## config.mk

```make
export PLATFORM = asap7
export DESIGN_NAME = load_store_unit
export DESIGN_NICKNAME = d
export VERILOG_FILES = /design/src/rtl/lsu_pkg.sv /design/src/rtl/lsu_lane_mux.sv /design/src/rtl/load_store_unit.sv
export SDC_FILE = /design/constraint.sdc
export NUM_CORES = 1
export LEC_CHECK = 0
export ABC_CLOCK_PERIOD_IN_PS = 840
export BUFFER_PORTS_ARGS = -buffer_cell BUFx2_ASAP7_75t_R
export CAP_MARGIN = 25
export CORE_AREA = 1 1 17.1 14.1
export CORNER = TC
export DETAILED_ROUTE_END_ITERATION = 6
export DIE_AREA = 0 0 18.1 15.1
export PLACE_DENSITY = 0.83
export SLEW_MARGIN = 20
export SYNTH_ARGS = -nofsm -noshare
export SYNTH_HDL_FRONTEND = slang
export SYNTH_SLANG_ARGS = --single-unit
```

## constraint.sdc

```tcl
# times in ps, capacitances in fF
create_clock -name clk -period 840 [get_ports clk]
set_input_delay 42 -clock clk [delete_from_list [all_inputs] [get_ports clk]]
set_output_delay 42 -clock clk [all_outputs]
set_load 0.5 [all_outputs]
```

## src/rtl/lsu_pkg.sv

```systemverilog
// lsu_pkg: shared definitions for the load/store unit.
// Holds the funct3 encodings, the lsu_func field positions, the FSM
// state encoding and the request legality/alignment helpers.
package lsu_pkg;

  // lsu_func = {is_store, funct3}
  localparam int FUNC_STORE_BIT = 3;
  localparam int FUNC_F3_MSB    = 2;

  // Load encodings
  localparam logic [2:0] LB  = 3'b000;
  localparam logic [2:0] LH  = 3'b001;
  localparam logic [2:0] LW  = 3'b010;
  localparam logic [2:0] LBU = 3'b100;
  localparam logic [2:0] LHU = 3'b101;
  // Store encodings
  localparam logic [2:0] SB  = 3'b000;
  localparam logic [2:0] SH  = 3'b001;
  localparam logic [2:0] SW  = 3'b010;

  typedef enum logic [1:0] {
    ST_IDLE  = 2'b00,
    ST_REQ   = 2'b01,
    ST_DONE  = 2'b10,
    ST_FAULT = 2'b11
  } lsu_state_e;

  // True when {is_store, funct3} names a supported operation.
  function automatic logic func_legal(input logic is_store, input logic [2:0] funct3);
    logic ok;
    ok = 1'b0;
    if (is_store) begin
      case (funct3)
        SB, SH, SW: ok = 1'b1;
        default:    ok = 1'b0;
      endcase
    end else begin
      case (funct3)
        LB, LH, LW, LBU, LHU: ok = 1'b1;
        default:              ok = 1'b0;
      endcase
    end
    return ok;
  endfunction

  // True when the low address bits suit the access size in funct3[1:0].
  function automatic logic ea_aligned(input logic [2:0] funct3, input logic [1:0] ea_lo);
    logic ok;
    case (funct3[1:0])
      2'b00:   ok = 1'b1;
      2'b01:   ok = (ea_lo[0] == 1'b0);
      2'b10:   ok = (ea_lo == 2'b00);
      default: ok = 1'b0;
    endcase
    return ok;
  endfunction

endpackage

```

## src/rtl/lsu_lane_mux.sv

```systemverilog
// lsu_lane_mux: combinational byte-lane steering.
// Ports:
//   ea_lo      - effective address bits [1:0]
//   funct3     - access size / signedness
//   wdata      - raw store data (rs2)
//   mem_rdata  - raw bus read word
//   be         - byte enables for the access
//   store_data - store data replicated across all lanes
//   load_data  - selected lane, sign- or zero-extended
module lsu_lane_mux
  import lsu_pkg::*;
(
  input  logic [1:0]  ea_lo,
  input  logic [2:0]  funct3,
  input  logic [31:0] wdata,
  input  logic [31:0] mem_rdata,
  output logic [3:0]  be,
  output logic [31:0] store_data,
  output logic [31:0] load_data
);

  logic [7:0]  byte_s;
  logic [15:0] half_s;

  // Byte enables and store-lane replication by access size.
  always_comb begin
    be         = 4'b0000;
    store_data = wdata;
    case (funct3[1:0])
      2'b00: begin
        be         = 4'b0001 << ea_lo;
        store_data = {4{wdata[7:0]}};
      end
      2'b01: begin
        be         = ea_lo[1] ? 4'b1100 : 4'b0011;
        store_data = {2{wdata[15:0]}};
      end
      2'b10: begin
        be         = 4'b1111;
        store_data = wdata;
      end
      default: begin
        be         = 4'b0000;
        store_data = wdata;
      end
    endcase
  end

  // Pick the addressed lane out of the read word and extend it.
  always_comb begin
    byte_s    = 8'h00;
    half_s    = ea_lo[1] ? mem_rdata[31:16] : mem_rdata[15:0];
    load_data = mem_rdata;
    case (ea_lo)
      2'b00:   byte_s = mem_rdata[7:0];
      2'b01:   byte_s = mem_rdata[15:8];
      2'b10:   byte_s = mem_rdata[23:16];
      2'b11:   byte_s = mem_rdata[31:24];
      default: byte_s = 8'h00;
    endcase
    case (funct3)
      LB:      load_data = {{24{byte_s[7]}}, byte_s};
      LH:      load_data = {{16{half_s[15]}}, half_s};
      LBU:     load_data = {24'h000000, byte_s};
      LHU:     load_data = {16'h0000, half_s};
      LW:      load_data = mem_rdata;
      default: load_data = mem_rdata;
    endcase
  end

endmodule

```

## src/rtl/load_store_unit.sv

```systemverilog
// load_store_unit: data-memory access stage.
// Computes base+offset, checks legality/alignment, runs one req/ack bus
// transfer with byte enables and returns extended load data.
// Ports:
//   clk, _reset            - clock, async active-low reset
//   start, lsu_func        - op request (sampled in IDLE) and {is_store, funct3}
//   base, offset, wdata    - rs1, immediate, rs2
//   busy, done, fault      - stall, success pulse, error pulse
//   rdata                  - last successful load result
//   mem_addr/be/wdata/we/req, mem_ack/rdata/err - data-memory bus
module load_store_unit
  import lsu_pkg::*;
#(
  parameter int TIMEOUT_CYC = 16
) (
  input  logic        clk,
  input  logic        _reset,
  input  logic        start,
  input  logic [3:0]  lsu_func,
  input  logic [31:0] base,
  input  logic [31:0] offset,
  input  logic [31:0] wdata,
  output logic        busy,
  output logic        done,
  output logic        fault,
  output logic [31:0] rdata,
  output logic [29:0] mem_addr,
  output logic [3:0]  mem_be,
  output logic [31:0] mem_wdata,
  output logic        mem_we,
  output logic        mem_req,
  input  logic        mem_ack,
  input  logic [31:0] mem_rdata,
  input  logic        mem_err
);

  // Counter value at which the REQ cycle without ack is the last allowed one.
  localparam logic [7:0] TMO_LAST = 8'(TIMEOUT_CYC - 1);

  lsu_state_e  state_r;
  lsu_state_e  state_nxt_s;
  logic [7:0]  tmo_cnt_r;
  logic [1:0]  ea_lo_r;
  logic [2:0]  funct3_r;
  logic        is_store_r;
  logic [31:0] rdata_r;
  logic [29:0] mem_addr_r;
  logic [3:0]  mem_be_r;
  logic [31:0] mem_wdata_r;
  logic        mem_we_r;
  logic        mem_req_r;

  logic [31:0] ea_s;
  logic [2:0]  funct3_s;
  logic        is_store_s;
  logic        req_ok_s;
  logic        accept_s;
  logic        ack_s;
  logic        tmo_hit_s;
  logic [1:0]  mux_ea_s;
  logic [2:0]  mux_f3_s;
  logic [3:0]  be_s;
  logic [31:0] store_data_s;
  logic [31:0] load_data_s;

  assign ea_s       = base + offset;
  assign funct3_s   = lsu_func[FUNC_F3_MSB:0];
  assign is_store_s = lsu_func[FUNC_STORE_BIT];
  assign req_ok_s   = func_legal(is_store_s, funct3_s) && ea_aligned(funct3_s, ea_s[1:0]);
  assign accept_s   = (state_r == ST_IDLE) && start;
  assign ack_s      = (state_r == ST_REQ) && mem_ack;
  assign tmo_hit_s  = (tmo_cnt_r == TMO_LAST);

  // One lane mux serves both directions: live request fields while IDLE
  // (byte enables / store data) and the captured fields during REQ (load data).
  assign mux_ea_s = (state_r == ST_IDLE) ? ea_s[1:0] : ea_lo_r;
  assign mux_f3_s = (state_r == ST_IDLE) ? funct3_s  : funct3_r;

  lsu_lane_mux u_lane_mux (
    .ea_lo      (mux_ea_s),
    .funct3     (mux_f3_s),
    .wdata      (wdata),
    .mem_rdata  (mem_rdata),
    .be         (be_s),
    .store_data (store_data_s),
    .load_data  (load_data_s)
  );

  // Next-state decision for the access FSM.
  always_comb begin
    state_nxt_s = state_r;
    case (state_r)
      ST_IDLE: begin
        if (start) begin
          state_nxt_s = req_ok_s ? ST_REQ : ST_FAULT;
        end else begin
          state_nxt_s = ST_IDLE;
        end
      end
      ST_REQ: begin
        if (ack_s) begin
          state_nxt_s = mem_err ? ST_FAULT : ST_DONE;
        end else if (tmo_hit_s) begin
          state_nxt_s = ST_FAULT;
        end else begin
          state_nxt_s = ST_REQ;
        end
      end
      ST_DONE:  state_nxt_s = ST_IDLE;
      ST_FAULT: state_nxt_s = ST_IDLE;
      default:  state_nxt_s = ST_IDLE;
    endcase
  end

  // State, bus registers, timeout counter and load result.
  always_ff @(posedge clk or negedge _reset) begin
    if (!_reset) begin
      state_r     <= ST_IDLE;
      tmo_cnt_r   <= 8'd0;
      ea_lo_r     <= 2'b00;
      funct3_r    <= 3'b000;
      is_store_r  <= 1'b0;
      rdata_r     <= 32'h0000_0000;
      mem_addr_r  <= 30'd0;
      mem_be_r    <= 4'b0000;
      mem_wdata_r <= 32'h0000_0000;
      mem_we_r    <= 1'b0;
      mem_req_r   <= 1'b0;
    end else begin
      state_r <= state_nxt_s;
      if (accept_s && req_ok_s) begin
        mem_addr_r  <= ea_s[31:2];
        mem_be_r    <= be_s;
        mem_wdata_r <= store_data_s;
        mem_we_r    <= is_store_s;
        mem_req_r   <= 1'b1;
        ea_lo_r     <= ea_s[1:0];
        funct3_r    <= funct3_s;
        is_store_r  <= is_store_s;
        tmo_cnt_r   <= 8'd0;
      end else if (state_r == ST_REQ) begin
        if (ack_s || tmo_hit_s) begin
          mem_req_r <= 1'b0;
          mem_be_r  <= 4'b0000;
          mem_we_r  <= 1'b0;
        end else begin
          tmo_cnt_r <= tmo_cnt_r + 8'd1;
        end
        if (ack_s && !mem_err && !is_store_r) begin
          rdata_r <= load_data_s;
        end else begin
          rdata_r <= rdata_r;
        end
      end else begin
        mem_req_r <= mem_req_r;
      end
    end
  end

  // busy covers the acceptance cycle combinationally so the PC stalls at once.
  assign busy      = (state_r == ST_REQ) || accept_s;
  assign done      = (state_r == ST_DONE);
  assign fault     = (state_r == ST_FAULT);
  assign rdata     = rdata_r;
  assign mem_addr  = mem_addr_r;
  assign mem_be    = mem_be_r;
  assign mem_wdata = mem_wdata_r;
  assign mem_we    = mem_we_r;
  assign mem_req   = mem_req_r;

endmodule

```

## asap7_excerpts/config.mk

```make
# From asap7/config.mk (excerpt)
# A value set with ?= is a default, which the design's own settings replace.
export DONT_USE_CELLS          = *x1p*_ASAP7* *xp*_ASAP7*
export DONT_USE_CELLS          += SDF* ICG*
export MIN_ROUTING_LAYER       ?= M2
export MIN_CLK_ROUTING_LAYER   ?= M4
export MAX_ROUTING_LAYER       ?= M7
```

## asap7_excerpts/tech.lef

```lef
# From asap7/lef/asap7_tech_1x_201209.lef (excerpt)
LAYER M2
  TYPE ROUTING ;
  DIRECTION HORIZONTAL ;
  WIDTH 0.018 ;
  PITCH 0.045 0.036 ;
END M2
LAYER M3
  TYPE ROUTING ;
  DIRECTION VERTICAL ;
  PITCH 0.036 ;
  WIDTH 0.018 ;
END M3
LAYER M4
  TYPE ROUTING ;
  DIRECTION HORIZONTAL ;
  PITCH 0.048 ;
  WIDTH 0.024 ;
END M4
LAYER M5
  TYPE ROUTING ;
  DIRECTION VERTICAL ;
  PITCH 0.048 ;
  WIDTH 0.024 ;
END M5
LAYER M6
  TYPE ROUTING ;
  DIRECTION HORIZONTAL ;
  PITCH 0.064 ;
  WIDTH 0.032 ;
END M6
LAYER M7
  TYPE ROUTING ;
  DIRECTION VERTICAL ;
  PITCH 0.064 ;
  WIDTH 0.032 ;
  TYPE ROUTING ;
  DIRECTION VERTICAL ;
END M7
# From asap7/lef/asap7sc7p5t_28_R_1x_220121a.lef (excerpt)
SITE asap7sc7p5t
  CLASS CORE ;
  SIZE 0.054 BY 0.270 ;
END asap7sc7p5t
```

## asap7_excerpts/setRC.tcl

```tcl
# From asap7/setRC.tcl (excerpt)
# kohm/um and fF/um, for estimates until the routed wires are extracted.
set_layer_rc -layer M2 -resistance 4.62311E-02 -capacitance 1.84542E-01
set_layer_rc -layer M3 -resistance 3.63251E-02 -capacitance 1.53955E-01
set_layer_rc -layer M4 -resistance 2.03083E-02 -capacitance 1.89434E-01
set_layer_rc -layer M5 -resistance 1.93005E-02 -capacitance 1.71593E-01
set_layer_rc -layer M6 -resistance 1.18619E-02 -capacitance 1.76146E-01
set_layer_rc -layer M7 -resistance 1.25311E-02 -capacitance 1.47030E-01
set_wire_rc -signal -resistance 3.23151E-02 -capacitance 1.73323E-01
set_wire_rc -clock -resistance 5.13971E-02 -capacitance 1.44549E-01
```

## asap7_excerpts/cells.lib

```liberty
/* Parts of the Liberty data used for synthesis and timing (excerpt, values as in the source). It
   holds, for a selection of cell families, the type with the most total area after synthesis of run
   1. It also covers part of the worst setup path after synthesis of run 1. Delay tables are given
   for some arcs of that path. All files have the units and conditions of the first. Everything else
   is left out. */
/* asap7/lib/NLDM/asap7sc7p5t_AO_RVT_TT_nldm_211120.lib.gz */
library (asap7sc7p5t_AO_RVT_TT_nldm_211120) {
  delay_model : table_lookup;
  capacitive_load_unit (1,ff);
  leakage_power_unit : "1pW";
  time_unit : "1ps";
  voltage_unit : "1V";
  nom_temperature : 25;
  nom_voltage : 0.7;
  operating_conditions (PVT_0P7V_25C) {
    process : 1;
    temperature : 25;
    voltage : 0.7;
  }
  lu_table_template (delay_template_7x7_x1) {
    variable_1 : input_net_transition;
    variable_2 : total_output_net_capacitance;
  }
  cell (AO21x1_ASAP7_75t_R) {
    area : 0.08748;
    leakage_power () {
      value : 121.333;
    }
    pin (Y) {
      direction : output;
      function : "(A1 * A2) + (B)";
    }
    pin (A1) {
      direction : input;
      capacitance : 0.556025;
    }
    pin (A2) {
      direction : input;
      capacitance : 0.57002;
    }
    pin (B) {
      direction : input;
      capacitance : 0.570737;
    }
  }
  cell (AO21x2_ASAP7_75t_R) {
    area : 0.10206;
    pin (Y) {
      direction : output;
      function : "(A1 * A2) + (B)";
      timing () {
        related_pin : "A2";
        timing_sense : positive_unate;
        timing_type : combinational;
        cell_fall (delay_template_7x7_x1) {
          index_1 ("5, 10, 20, 40, 80, 160, 320");
          index_2 ("1.44, 2.88, 5.76, 11.52, 23.04, 46.08, 92.16");
          values ( \
            "23.5354, 26.9824, 32.6931, 42.7599, 61.7633, 99.2473, 173.997", \
            "24.9563, 28.4278, 34.1788, 44.0796, 63.0937, 100.579, 175.328", \
            "28.0026, 31.4617, 37.1796, 47.2686, 66.2733, 103.749, 178.501", \
            "33.9511, 37.398, 43.0959, 53.2107, 72.2346, 109.7, 184.445", \
            "42.598, 46.2892, 52.2381, 62.551, 81.6795, 119.11, 193.843", \
            "54.65, 58.6022, 64.8778, 75.3364, 94.5397, 132.234, 206.941", \
            "71.016, 75.4902, 82.2718, 93.0711, 112.282, 149.605, 224.652" \
          );
        }
      }
    }
    pin (A1) {
      direction : input;
      capacitance : 0.556339;
    }
    pin (A2) {
      direction : input;
      capacitance : 0.5718;
    }
    pin (B) {
      direction : input;
      capacitance : 0.572446;
    }
  }
}
/* asap7/lib/NLDM/asap7sc7p5t_INVBUF_RVT_TT_nldm_220122.lib.gz */
library (asap7sc7p5t_INVBUF_RVT_TT_nldm_211120) {
  lu_table_template (delay_template_7x7_x1) {
    variable_1 : input_net_transition;
    variable_2 : total_output_net_capacitance;
  }
  cell (BUFx3_ASAP7_75t_R) {
    area : 0.08748;
    pin (Y) {
      direction : output;
      function : "A";
      timing () {
        related_pin : "A";
        timing_sense : positive_unate;
        timing_type : combinational;
        cell_fall (delay_template_7x7_x1) {
          index_1 ("5, 10, 20, 40, 80, 160, 320");
          index_2 ("1.44, 2.88, 5.76, 11.52, 23.04, 46.08, 92.16");
          values ( \
            "16.6395, 18.8667, 22.6254, 29.2754, 41.9648, 67.0208, 116.975", \
            "18.3329, 20.5664, 24.3236, 30.9962, 43.6936, 68.7655, 118.733", \
            "22.0225, 24.2364, 27.9728, 34.4761, 47.1618, 72.2073, 122.171", \
            "28.2286, 30.5576, 34.4179, 41.1153, 53.6814, 78.6843, 128.637", \
            "36.802, 39.3076, 43.3931, 50.3196, 63.009, 88.0221, 137.98", \
            "48.5232, 51.374, 55.7983, 62.9923, 75.8811, 100.929, 150.946", \
            "64.3952, 67.6884, 72.6856, 80.5673, 93.6845, 118.575, 168.232" \
          );
        }
      }
    }
    pin (A) {
      direction : input;
      capacitance : 0.62959;
    }
  }
}
/* asap7/lib/NLDM/asap7sc7p5t_OA_RVT_TT_nldm_211120.lib.gz */
library (asap7sc7p5t_OA_RVT_TT_nldm_211120) {
  cell (OA21x2_ASAP7_75t_R) {
    area : 0.10206;
    leakage_power () {
      value : 177.822;
    }
    pin (Y) {
      direction : output;
      function : "(A1 * B) + (A2 * B)";
    }
    pin (A1) {
      direction : input;
      capacitance : 0.554684;
    }
    pin (A2) {
      direction : input;
      capacitance : 0.584891;
    }
    pin (B) {
      direction : input;
      capacitance : 0.572654;
    }
  }
}
/* asap7/lib/NLDM/asap7sc7p5t_SEQ_RVT_TT_nldm_220123.lib */
library (asap7sc7p5t_SEQ_RVT_TT_nldm_220123) {
  cell (DFFASRHQNx1_ASAP7_75t_R) {
    area : 0.37908;
    leakage_power () {
      value : 288.555;
    }
    pin (QN) {
      direction : output;
      function : "IQN";
    }
    pin (CLK) {
      direction : input;
      capacitance : 0.462899;
    }
    pin (D) {
      direction : input;
      capacitance : 0.561679;
    }
    pin (RESETN) {
      direction : input;
      capacitance : 0.73979;
    }
    pin (SETN) {
      direction : input;
      capacitance : 1.07945;
    }
    ff (IQN,IQNN) {
      clear : "!SETN";
      clocked_on : "CLK";
      next_state : "!D";
      preset : "!RESETN";
    }
  }
}
/* asap7/lib/NLDM/asap7sc7p5t_SIMPLE_RVT_TT_nldm_211120.lib.gz */
library (asap7sc7p5t_SIMPLE_RVT_TT_nldm_211120) {
  cell (AND2x2_ASAP7_75t_R) {
    area : 0.08748;
    leakage_power () {
      value : 149.786;
    }
    pin (Y) {
      direction : output;
      function : "(A * B)";
    }
    pin (A) {
      direction : input;
      capacitance : 0.483326;
    }
    pin (B) {
      direction : input;
      capacitance : 0.526322;
    }
  }
  cell (XOR2x2_ASAP7_75t_R) {
    area : 0.16038;
    leakage_power () {
      value : 239.295;
    }
    pin (Y) {
      direction : output;
      function : "(A * !B) + (!A * B)";
    }
    pin (A) {
      direction : input;
      capacitance : 0.920837;
    }
    pin (B) {
      direction : input;
      capacitance : 0.972031;
    }
  }
}
```

Cells and area after synthesis of run 1, for the excerpt's cell types
instances and area
  cell              number  total area (um2)
  DFFASRHQNx1       116     43.973
  AO21x1            163     14.259
  XOR2x2            53      8.500
  AND2x2            86      7.523
  OA21x2            65      6.634
  AO21x2            10      1.021
  BUFx3             1       0.087
  other types (32)  425     38.360
  total             919     120.358

Worst setup path after synthesis of run 1, arc by arc
OpenSTA, ideal clock, no wires.

launch
  kind = input port to flip-flop
  input arrival = 42.0 ps

arcs
  cell     pins      edges         input slew (ps)  output load (fF)  cell delay (ps)  arrival at the output (ps)
  AND2x2   A to Y    rise to rise  0.0              1.49              18.5             60.5
  FAx1     CI to SN  rise to fall  12.1             2.65              75.3             135.9
  NAND3x1  C to Y    fall to rise  58.7             2.61              41.1             177.0
  OAI21x1  B to Y    rise to fall  44.9             1.07              18.3             195.3
  BUFx3    A to Y    fall to fall  20.1             5.54              27.7             223.0
  AO21x1   A2 to Y   fall to fall  17.1             1.01              23.7             246.7
  OA211x2  A1 to Y   fall to fall  11.8             1.70              34.0             280.7
  AO21x2   A2 to Y   fall to fall  16.5             4.51              33.6             314.4
  AO21x1   B to Y    fall to fall  21.4             0.40              23.6             337.9
  OA211x2  C to Y    fall to fall  8.0              0.57              35.5             373.5
  AO21x2   B to Y    fall to fall  12.6             0.56              25.2             398.6

end of the path
  data arrival time = 398.6 ps
  data required time = 831.6 ps
  path slack = 433.0 ps

==> results of run 1 <==
==> worst max-delay path: cells and delay by family (launching register included) <==
family	cells	cell delay, ps
and+or+nand+nor	2	64
AOI/OAI and AO/OA	6	272
DFF	1	102
==> cells in the mapped netlist, drive strengths merged <==
cell type,count
OA211,33
AO21,173
AO31,1
OR2,27
AO32,1
AO221,20
AND4,9
AND2,87
OAI21,8
AOI22,1
OA22,1
AO211,2
AO22,1
AOI21,14
OR4,3
AOI211,2
BUF,43
AND3,41
MAJ,30
TIEHI,1
FA,1
OA21,65
INV,117
AOI221,1
OAI22,1
AO222,1
XOR2,53
OR3,6
NAND3,4
DFFASRHQN,116
XNOR2,11
NAND2,36
NOR2,9
==> metrics by stage <==
stage | instances | instance area [µm²] | power (mW) | hold slack, ps | setup slack (ps)
6_report | 1409 | 152 | 1.02 | 4.45 | 390
3_3_place_gp | 1330 | 143 | 0.831 | 58.0 | 338
5_1_grt | 1409 | 152 | 1.06 | 0.814 | 379
2_1_floorplan | 1034 | 125 | 0.712 | 20.8 | 433
3_5_place_dp | 1330 | 143 | 0.837 | 58.3 | 330
4_1_cts | 1406 | 152 | 1.02 | 0.109 | 393
==> cell families (layout without fill, tap and decap cells) <==
kind of cell / after synthesis / after routing / synth area share [%]
AOI/OAI and AO/OA: 325 / 325 / 27.7
xor gates and xnor gates: 64 / 64 / 8.54
adders and majority gates: 31 / 31 / 3.44
buffers and inverters: 160 / 439 / 7.11
DFF: 116 / 116 / 36.5
other: 1 / 116 / 0.0363
and+or+nand+nor: 222 / 222 / 16.6
==> routing by layer <==
| metal | track usage, % | part of all wire [%] | wire length [µm] |
|---|---|---|---|
| M6 | 0 | 0 | 0 |
| M5 | 3.99 | 4.8 | 140 |
| M3 | 25.1 | 47 | 1350 |
| M4 | 4.85 | 15 | 444 |
| M7 | 0 | 0 | 0 |
| M2 | 29.3 | 33 | 970 |
==> layout make-up <==
cell class / count / area [µm²] / area share, %
clock buffer: 18 / 3.54 / 2.33
clock inverter: 14 / 2.30 / 1.52
inverter: 117 / 5.12 / 3.37
multi-input combinational: 642 / 67.8 / 44.6
sequential: 116 / 44.0 / 29.0
tap: 96 / 2.80 / 1.84
tie: 116 / 5.07 / 3.34
timing repair buffer: 290 / 21.3 / 14.0
==> what timing repair did <==
action | 4_1_cts | 5_1_grt
setup endpoints to repair | 0 | 0
endpoints found under the hold margin | 95 | 3
hold buffers | 44 | 3
==> how the worst max path moves through the flow <==
stage,startpoint,to,slack [ps],depth (start not counted)
after global routing,state_r[1]$_DFF_PN0_,rdata[9]$_DFFE_PN0P_,379,8
after detailed placement,offset[0],mem_wdata[17]$_DFFE_PN0P_,330,9
final,state_r[1]$_DFF_PN0_,rdata[12]$_DFFE_PN0P_,390,8
after CTS,state_r[1]$_DFF_PN0_,rdata[9]$_DFFE_PN0P_,393,8
after floorplan,offset[0],rdata[10]$_DFFE_PN0P_,433,11
after global placement,offset[0],mem_wdata[17]$_DFFE_PN0P_,338,9
==> flip-flops by register name, summed over array words and instances (netlist names) <==
name,cells
mem_be,4
ea_lo_r,2
mem_req,1
is_store_r,1
rdata,32
state_r,2
mem_wdata,32
mem_addr,30
mem_we,1
tmo_cnt_r,8
funct3_r,3
==> report_power, final <==
part	switching [mW]	leakage (nW)	internal [mW]	total, mW
registers	0.0357	20.6	0.279	0.315
logic	0.249	82.0	0.276	0.525
clock network	0.0845	7.08	0.0974	0.182
==> impl_metrics.json, run 1 <==
{
  "place_congestion": 0.596,
  "avgSynthCellArea_um2": 0.131,
  "setup_tns_ps": 0,
  "overflow": 0,
  "ant_nets": 0,
  "postCtsSetupBuffers": 0,
  "yosys-top-cells-area": "DFFASRHQNx1, AO21x1, XOR2x2",
  "tightest_slew_ps": 220,
  "coreArea_um2": 208,
  "slew_viol_final": 0,
  "r2r_slack_ps": 390,
  "clockBufferDepth": 2,
  "ir_drop_uv": 3710,
  "fin_util_pct": 73.1,
  "worstSetupStartpointType": "register",
  "crit_chain": "NAND2x2 > AND3x1 > AO21x1 > OA211x2 > AO21x2 > AO21x1 > OA211x2 > AO21x2",
  "cp.required_ps": 915,
  "crit_type": "reg2reg",
  "ys_types": 39,
  "clk_pin_slew_ps": 16,
  "final_cell_mix": "BUFx2, AO21x1, INVx1",
  "synth_top_area_share_pct": 36.5,
  "initial_core_util_pct": 57.9,
  "avgRoutedWirePerCell_um": 2.06,
  "cp_max_fo": 18,
  "synth-seq-cells": 116,
  "hold_class": "in2reg",
  "reg2reg_to": "rdata[12]$_DFFE_PN0P_",
  "yosys.area.top_type": "DFFASRHQNx1",
  "h-tree-depth": 4,
  "drt_iter0_markers": 206,
  "area_growth_pct": 26.2,
  "clk_latency_ps": 83,
  "min_period_ps": 450,
  "drive_gt1_share_pct": 49.0,
  "die_h_um": 15.1,
  "antenna_cells": 0,
  "final-setup-viol-count": 0,
  "max_cap_violations": 0,
  "drt_pass1_iterations": 6,
  "io_buffers": 239,
  "cpPeakStageDelay_ps": 102,
  "root_buffer": "BUFx4",
  "grt_pass1_vias": 9375,
  "holdCritStartpoint": "lsu_func[2]",
  "wirelength_um": 2910,
  "grt_pass1_wl_um": 4580,
  "p_leak_nw": 110,
  "route.detailed.drc": 0,
  "gr-usage-all-layers_pct": 12.9,
  "vias_per_cell": 7.20,
  "p_per_area_nw_per_um2": 6720,
  "slowest_stage": "DFFASRHQNx1",
  "final_common_cell": "BUFx2",
  "yosysWarnings": 1,
  "hold_depth": 3,
  "min_to": "funct3_r[2]$_DFFE_PN0P_",
  "die_w_um": 18.1,
  "cts_sinks": 116,
  "grt_max_degree": 65,
  "place_hpwl_um": 2210,
  "finClkSkew_ps": 5.67,
  "cts_tree": "built",
  "grt_setup_unrepaired": "false",
  "vias": 10100,
  "critPathCaptureType": "register",
  "netlist_area_um2": 120,
  "max_slew_margin_pct": 31.2,
  "r2r-start": "state_r[1]$_DFF_PN0_",
  "ys_seq_area_share_pct": 36.5,
  "fmax_ghz": 2.22,
  "num-nets-final": 1438,
  "status": "completed",
  "cts_resized": 0,
  "fillers": 1107,
  "reg2regPathDepth": 8,
  "worstPathArrival_ps": 526,
  "boundaryPins": 240,
  "period_share_pct": 53.6,
  "rows": 48,
  "cts-buffers-inserted": 17,
  "synth_cells": 919,
  "dieArea_um2": 273,
  "hold_viol_final": 0
}
No activity file was read; power rests on OpenSTA's default activity.
==> run 2, diff against run 1 <==
- ABC_CLOCK_PERIOD_IN_PS: 840 -> 400
- CORE_AREA: 1 1 17.1 14.1 -> 1 1 18.5 15.2
- DIE_AREA: 0 0 18.1 15.1 -> 0 0 19.5 16.2
- PLACE_DENSITY: 0.83 -> 0.75
- clock period: 840 -> 400 ps (I/O delays scaled with it)
==> run 2 against run 1 <==
Compared with the run above: register-to-register slack worse by 350 ps; sequential share of layout area is 1.1 points lower; clock power is 110% higher; sequential cell count stayed put; worst hold slack worse by 1.0 ps; die area is 16% higher; routed wire length is 6.2% higher; core utilization is 8.5 points lower; clock-buffer cell count is 2 higher; via count is 3.4% higher; first-iteration DRC count is 37% higher; design area is 4.1% higher.
==> impl_metrics.json, run 2 (synthesis results as in run 1) <==
{
  "vias_per_cell": 7.00,
  "crit_start": "state_r[0]$_DFF_PN0_",
  "grt_setup_unrepaired": "false",
  "num-nets-final": 1518,
  "rows": 52,
  "final_cell_mix": "BUFx2, AO21x1, INVx1",
  "hold_ws_ps": 3.43,
  "route.detailed.drc": 0,
  "cts-buffers-inserted": 17,
  "die_h_um": 16.2,
  "finish.instance_area_um2": 158,
  "clockBufferDepth": 2,
  "max_cap_violations": 0,
  "cp_top_family": "compound AO/OA/AOI/OAI gates",
  "dieArea_um2": 316,
  "clk_pin_slew_ps": 14,
  "drt_iter0_markers": 282,
  "place_area_um2": 144,
  "hold_class": "in2reg",
  "root_buffer": "BUFx4",
  "max_slew_margin_pct": 29.1,
  "dp.cells": 1352,
  "clk_latency_ps": 85,
  "min_period_ps": 365,
  "place_hpwl_um": 2310,
  "p_seq_share_pct": 30.0,
  "drive_gt1_share_pct": 51.9,
  "coreArea_um2": 245,
  "vias": 10500,
  "avgRoutedWirePerCell_um": 2.06,
  "cts_tree": "built",
  "grt_pass1_vias": 9782,
  "wirelength_um": 3090,
  "switching_share_pct": 35.5,
  "power_frac_comb_pct": 52.2,
  "final-setup-viol-count": 0,
  "tightest_slew_ps": 227,
  "cts_sinks": 116,
  "cp_max_fo": 8,
  "p_leak_nw": 117,
  "initial_core_util_pct": 49.1,
  "period_share_pct": 91.2,
  "worstPathArrival_ps": 439,
  "slew_viol_final": 0,
  "final_common_cell": "BUFx2",
  "antenna_cells": 0,
  "io_buffers": 239,
  "finClkSkew_ps": 7.10,
  "overflow": 0,
  "ant_nets": 0,
  "cp_common_cell": "OA211x2",
  "p_per_area_nw_per_um2": 13900,
  "h-tree-depth": 4,
  "cp.required_ps": 475,
  "dr_wl_m4_um": 400,
  "cpPeakStageDelay_ps": 89,
  "ir_drop_uv": 4750,
  "worstSetupStartpointType": "register",
  "hold_viol_final": 0,
  "fin_util_pct": 64.5,
  "setup_tns_ps": 0,
  "gr-usage-all-layers_pct": 11.8,
  "instances_no_fill": 1497,
  "highest_layer": "M5",
  "power_switching_mw": 0.777,
  "crit_type": "reg2reg",
  "crit_chain": "NAND3x1 > OA211x2 > AO221x1 > OA211x2 > AO21x2 > AO21x1 > OA211x2 > AO21x2",
  "slowest_stage": "DFFASRHQNx1",
  "fmax_ghz": 2.74,
  "grt_pass1_wl_um": 4820,
  "drt_pass1_iterations": 5,
  "r2r-start": "state_r[0]$_DFF_PN0_",
  "p_int_mw": 1.41,
  "area_growth_pct": 31.3,
  "fillers": 1369,
  "status": "completed",
  "p_clk_share_pct": 17.8,
  "die_w_um": 19.5,
  "wl_m3_um": 1430,
  "holdCritStartpoint": "mem_ack",
  "boundaryPins": 240,
  "critPathCaptureType": "register",
  "crit_buf_inv": 0,
  "grt_max_degree": 70,
  "wl_m2_um": 1120,
  "place_congestion": 0.617
}
## run 2: final cells by class
cell class,count,area [µm²],share of cell area [%]
multi-input combinational,642,67.8,42.9
sequential,116,44.0,27.8
timing repair buffer,370,27.5,17.4
inverter,117,5.12,3.24
tie,116,5.07,3.21
clock buffer,20,3.95,2.50
tap,104,3.03,1.92
clock inverter,12,1.55,0.978
## run 2: final timing paths
path	end	slack, ps	depth (start not counted)
max in group asynchronous	mem_addr[28]$_DFFE_PN0P_	298	5
hold reg to reg	mem_wdata[18]$_DFFE_PN0P_	57	1
min in group asynchronous	funct3_r[0]$_DFFE_PN0P_	7	5
hold / removal	state_r[0]$_DFF_PN0_	3	4
setup / recovery	rdata[11]$_DFFE_PN0P_	35	8
setup reg to reg	rdata[11]$_DFFE_PN0P_	35	8
## run 2: stage by stage
step           setup slack, ps  total power [mW]
2_1_floorplan             15.0              1.50
3_3_place_gp             -8.20              1.77
3_5_place_dp             -13.4              1.78
4_1_cts                   37.7              2.19
5_1_grt                   27.7              2.27
6_report                  35.1              2.19
## run 2: repair_timing
| item | in CTS | in global routing |
|---|---|---|
| hold buffers | 111 | 2 |
| setup buffers | 0 | 0 |
| endpoints found under the setup margin | 0 | 0 |
| gates resized for setup | 0 | 0 |
| hold endpoints to repair | 110 | 17 |
## run 2: power by group through the flow
stage / registers (mW) / clock network (mW) / logic [mW]
global placement: 0.663 / 0 / 1.11
global route: 0.666 / 0.405 / 1.20
floorplan: 0.652 / 0 / 0.843
finish: 0.658 / 0.389 / 1.14
detailed placement: 0.666 / 0 / 1.12
CTS: 0.658 / 0.392 / 1.14
## run 2: per-layer routing
metal	vias up	global-route usage, %
M7	-	0
M6	0	0
M5	0	3.65
M4	165	4.52
M3	794	23.1
M2	5589	26.7
M1	3930	-
## run 2: worst min-delay path, cell delays in order
cell and delay [ps]:
BUFx2 13, INVx1 7, OR3x1 34, AND2x2 24
==> run 3, diff against run 2 <==
- REMOVE_ABC_BUFFERS: not set -> 1
- SLEW_MARGIN: 20 -> 40
==> run 3 against run 2 <==
Compared with the run above: global-route usage shrank 0.13 points; critical path depth shrank 3; clock power shrank 1%; core utilization grew 0.21 points; highest routed layer unchanged.
==> impl_metrics.json, run 3 (synthesis results as in run 1) <==
{
  "grt_pass1_wl_um": 4800,
  "instances_no_fill": 1499,
  "clk_latency_ps": 82,
  "gr-usage-all-layers_pct": 11.7,
  "dieArea_um2": 316,
  "avgRoutedWirePerCell_um": 2.02,
  "rows": 52,
  "period_share_pct": 94.4,
  "h-tree-depth": 4,
  "overflow": 0,
  "hold_class": "in2reg",
  "cpPeakStageDelay_ps": 79,
  "place_hpwl_um": 2270,
  "clk_pin_slew_ps": 15,
  "timing.final.ws_setup_ps": 22.3,
  "die_w_um": 19.5,
  "vias": 10400,
  "num-nets-final": 1520,
  "finish.instance_area_um2": 159,
  "finalPower_mw": 2.19,
  "vias_per_cell": 6.95,
  "final_common_cell": "BUFx2",
  "crit_type": "reg2out",
  "cts_sinks": 116,
  "route.detailed.drc": 0,
  "worstSetupStartpointType": "register",
  "cp_common_cell": "BUFx3",
  "wirelength_um": 3030,
  "min_period_ps": 378,
  "cp_max_fo": 36,
  "postCtsSetupBuffers": 0,
  "ir_drop_uv": 4410,
  "area_growth_pct": 31.7,
  "critPathCaptureType": "primary output",
  "worstPathArrival_ps": 358,
  "dp_slack_ps": 4.57,
  "die_h_um": 16.2,
  "initial_core_util_pct": 49.1,
  "cts_tree": "built",
  "place_congestion": 0.566,
  "fmax_ghz": 2.65,
  "antenna_cells": 0,
  "io_buffers": 239,
  "fin_util_pct": 64.7,
  "cts-buffers-inserted": 17,
  "cp.required_ps": 380,
  "slowest_stage": "DFFASRHQNx1",
  "p_per_area_nw_per_um2": 13800,
  "root_buffer": "BUFx4",
  "grt_max_degree": 54,
  "hold_viol_final": 0,
  "max_slew_margin_pct": 52.1,
  "place_area_um2": 145,
  "slew_viol_final": 0,
  "p_leak_nw": 118,
  "multi_input_area_um2": 67.8,
  "ant_nets": 0,
  "drt_iter0_markers": 296,
  "max_cap_violations": 0,
  "drive_gt1_share_pct": 52.0,
  "seqCellArea_um2": 44.0,
  "clockBufferDepth": 2,
  "coreArea_um2": 245,
  "grt_pass1_vias": 9710,
  "final_cell_mix": "BUFx2, AO21x1, INVx1",
  "crit_chain": "BUFx3 > AND3x1 > BUFx3 > AO21x1 > BUFx2",
  "finClkSkew_ps": 4.80,
  "dp.cells": 1354,
  "final-setup-viol-count": 0,
  "tightest_slew_ps": 153,
  "fillers": 1354,
  "grt_setup_unrepaired": "false",
  "drt_pass1_iterations": 4,
  "status": "completed",
  "boundaryPins": 240
}
[run 3: final timing paths]
kind                                             end  slack (ps)  depth (start not counted)                 startpoint
setup / recovery                                busy          22                          5       state_r[1]$_DFF_PN0_
hold / removal             mem_wdata[21]$_DFFE_PN0P_           3                          5                   wdata[5]
setup reg to reg               rdata[24]$_DFFE_PN0P_          36                          6       state_r[0]$_DFF_PN0_
hold reg to reg            mem_wdata[16]$_DFFE_PN0P_          58                          1  mem_wdata[16]$_DFFE_PN0P_
max in group asynchronous      rdata[15]$_DFFE_PN0P_         246                          7                     _reset
min in group asynchronous  mem_wdata[22]$_DFFE_PN0P_          12                          5                     _reset
[run 3: cell type report]
cell class / instances / area share [%]
Clock buffer: 20 / 2.51
Clock inverter: 12 / 0.846
Inverter: 117 / 3.23
Multi-Input combinational cell: 642 / 42.8
Sequential cell: 116 / 27.7
Tap cell: 104 / 1.91
Tie cell: 116 / 3.20
Timing Repair Buffer: 372 / 17.8
[run 3: where the power goes]
group	internal, mW	switching [mW]	total (mW)
Sequential	0.586	0.0735	0.660
Clock	0.222	0.162	0.384
Combinational	0.606	0.540	1.15
Total	1.41	0.776	2.19
[run 3: repair_timing]
action	in CTS	in global routing
hold endpoints to repair	126	3
gates resized for setup	0	0
hold buffers	110	3
[run 3: metal layers]
| layer | GRT usage (%) | wire [µm] | vias up |
|---|---|---|---|
| M1 | - | - | 3932 |
| M2 | 26.3 | 1080 | 5582 |
| M3 | 24.0 | 1480 | 762 |
| M4 | 3.61 | 366 | 141 |
| M5 | 3.14 | 110 | 0 |
| M6 | 0 | 0 | 0 |
| M7 | 0 | 0 | - |
[run 3: through the flow]
stage,setup TNS [ps],hold slack (ps)
2_1_floorplan,-13213,-1.16
6_report,0,2.78
3_3_place_gp,0,52.3
3_5_place_dp,0,29.5
4_1_cts,0,0.110
5_1_grt,0,0.476
[run 3: worst max-delay path: cells and delay by family, from the launching register on]
kind,cells,cell delay [ps]
AO/OA/AOI/OAI,1,32
buffers and inverters,3,118
flip-flops,1,79
AND/OR/NAND/NOR,1,44
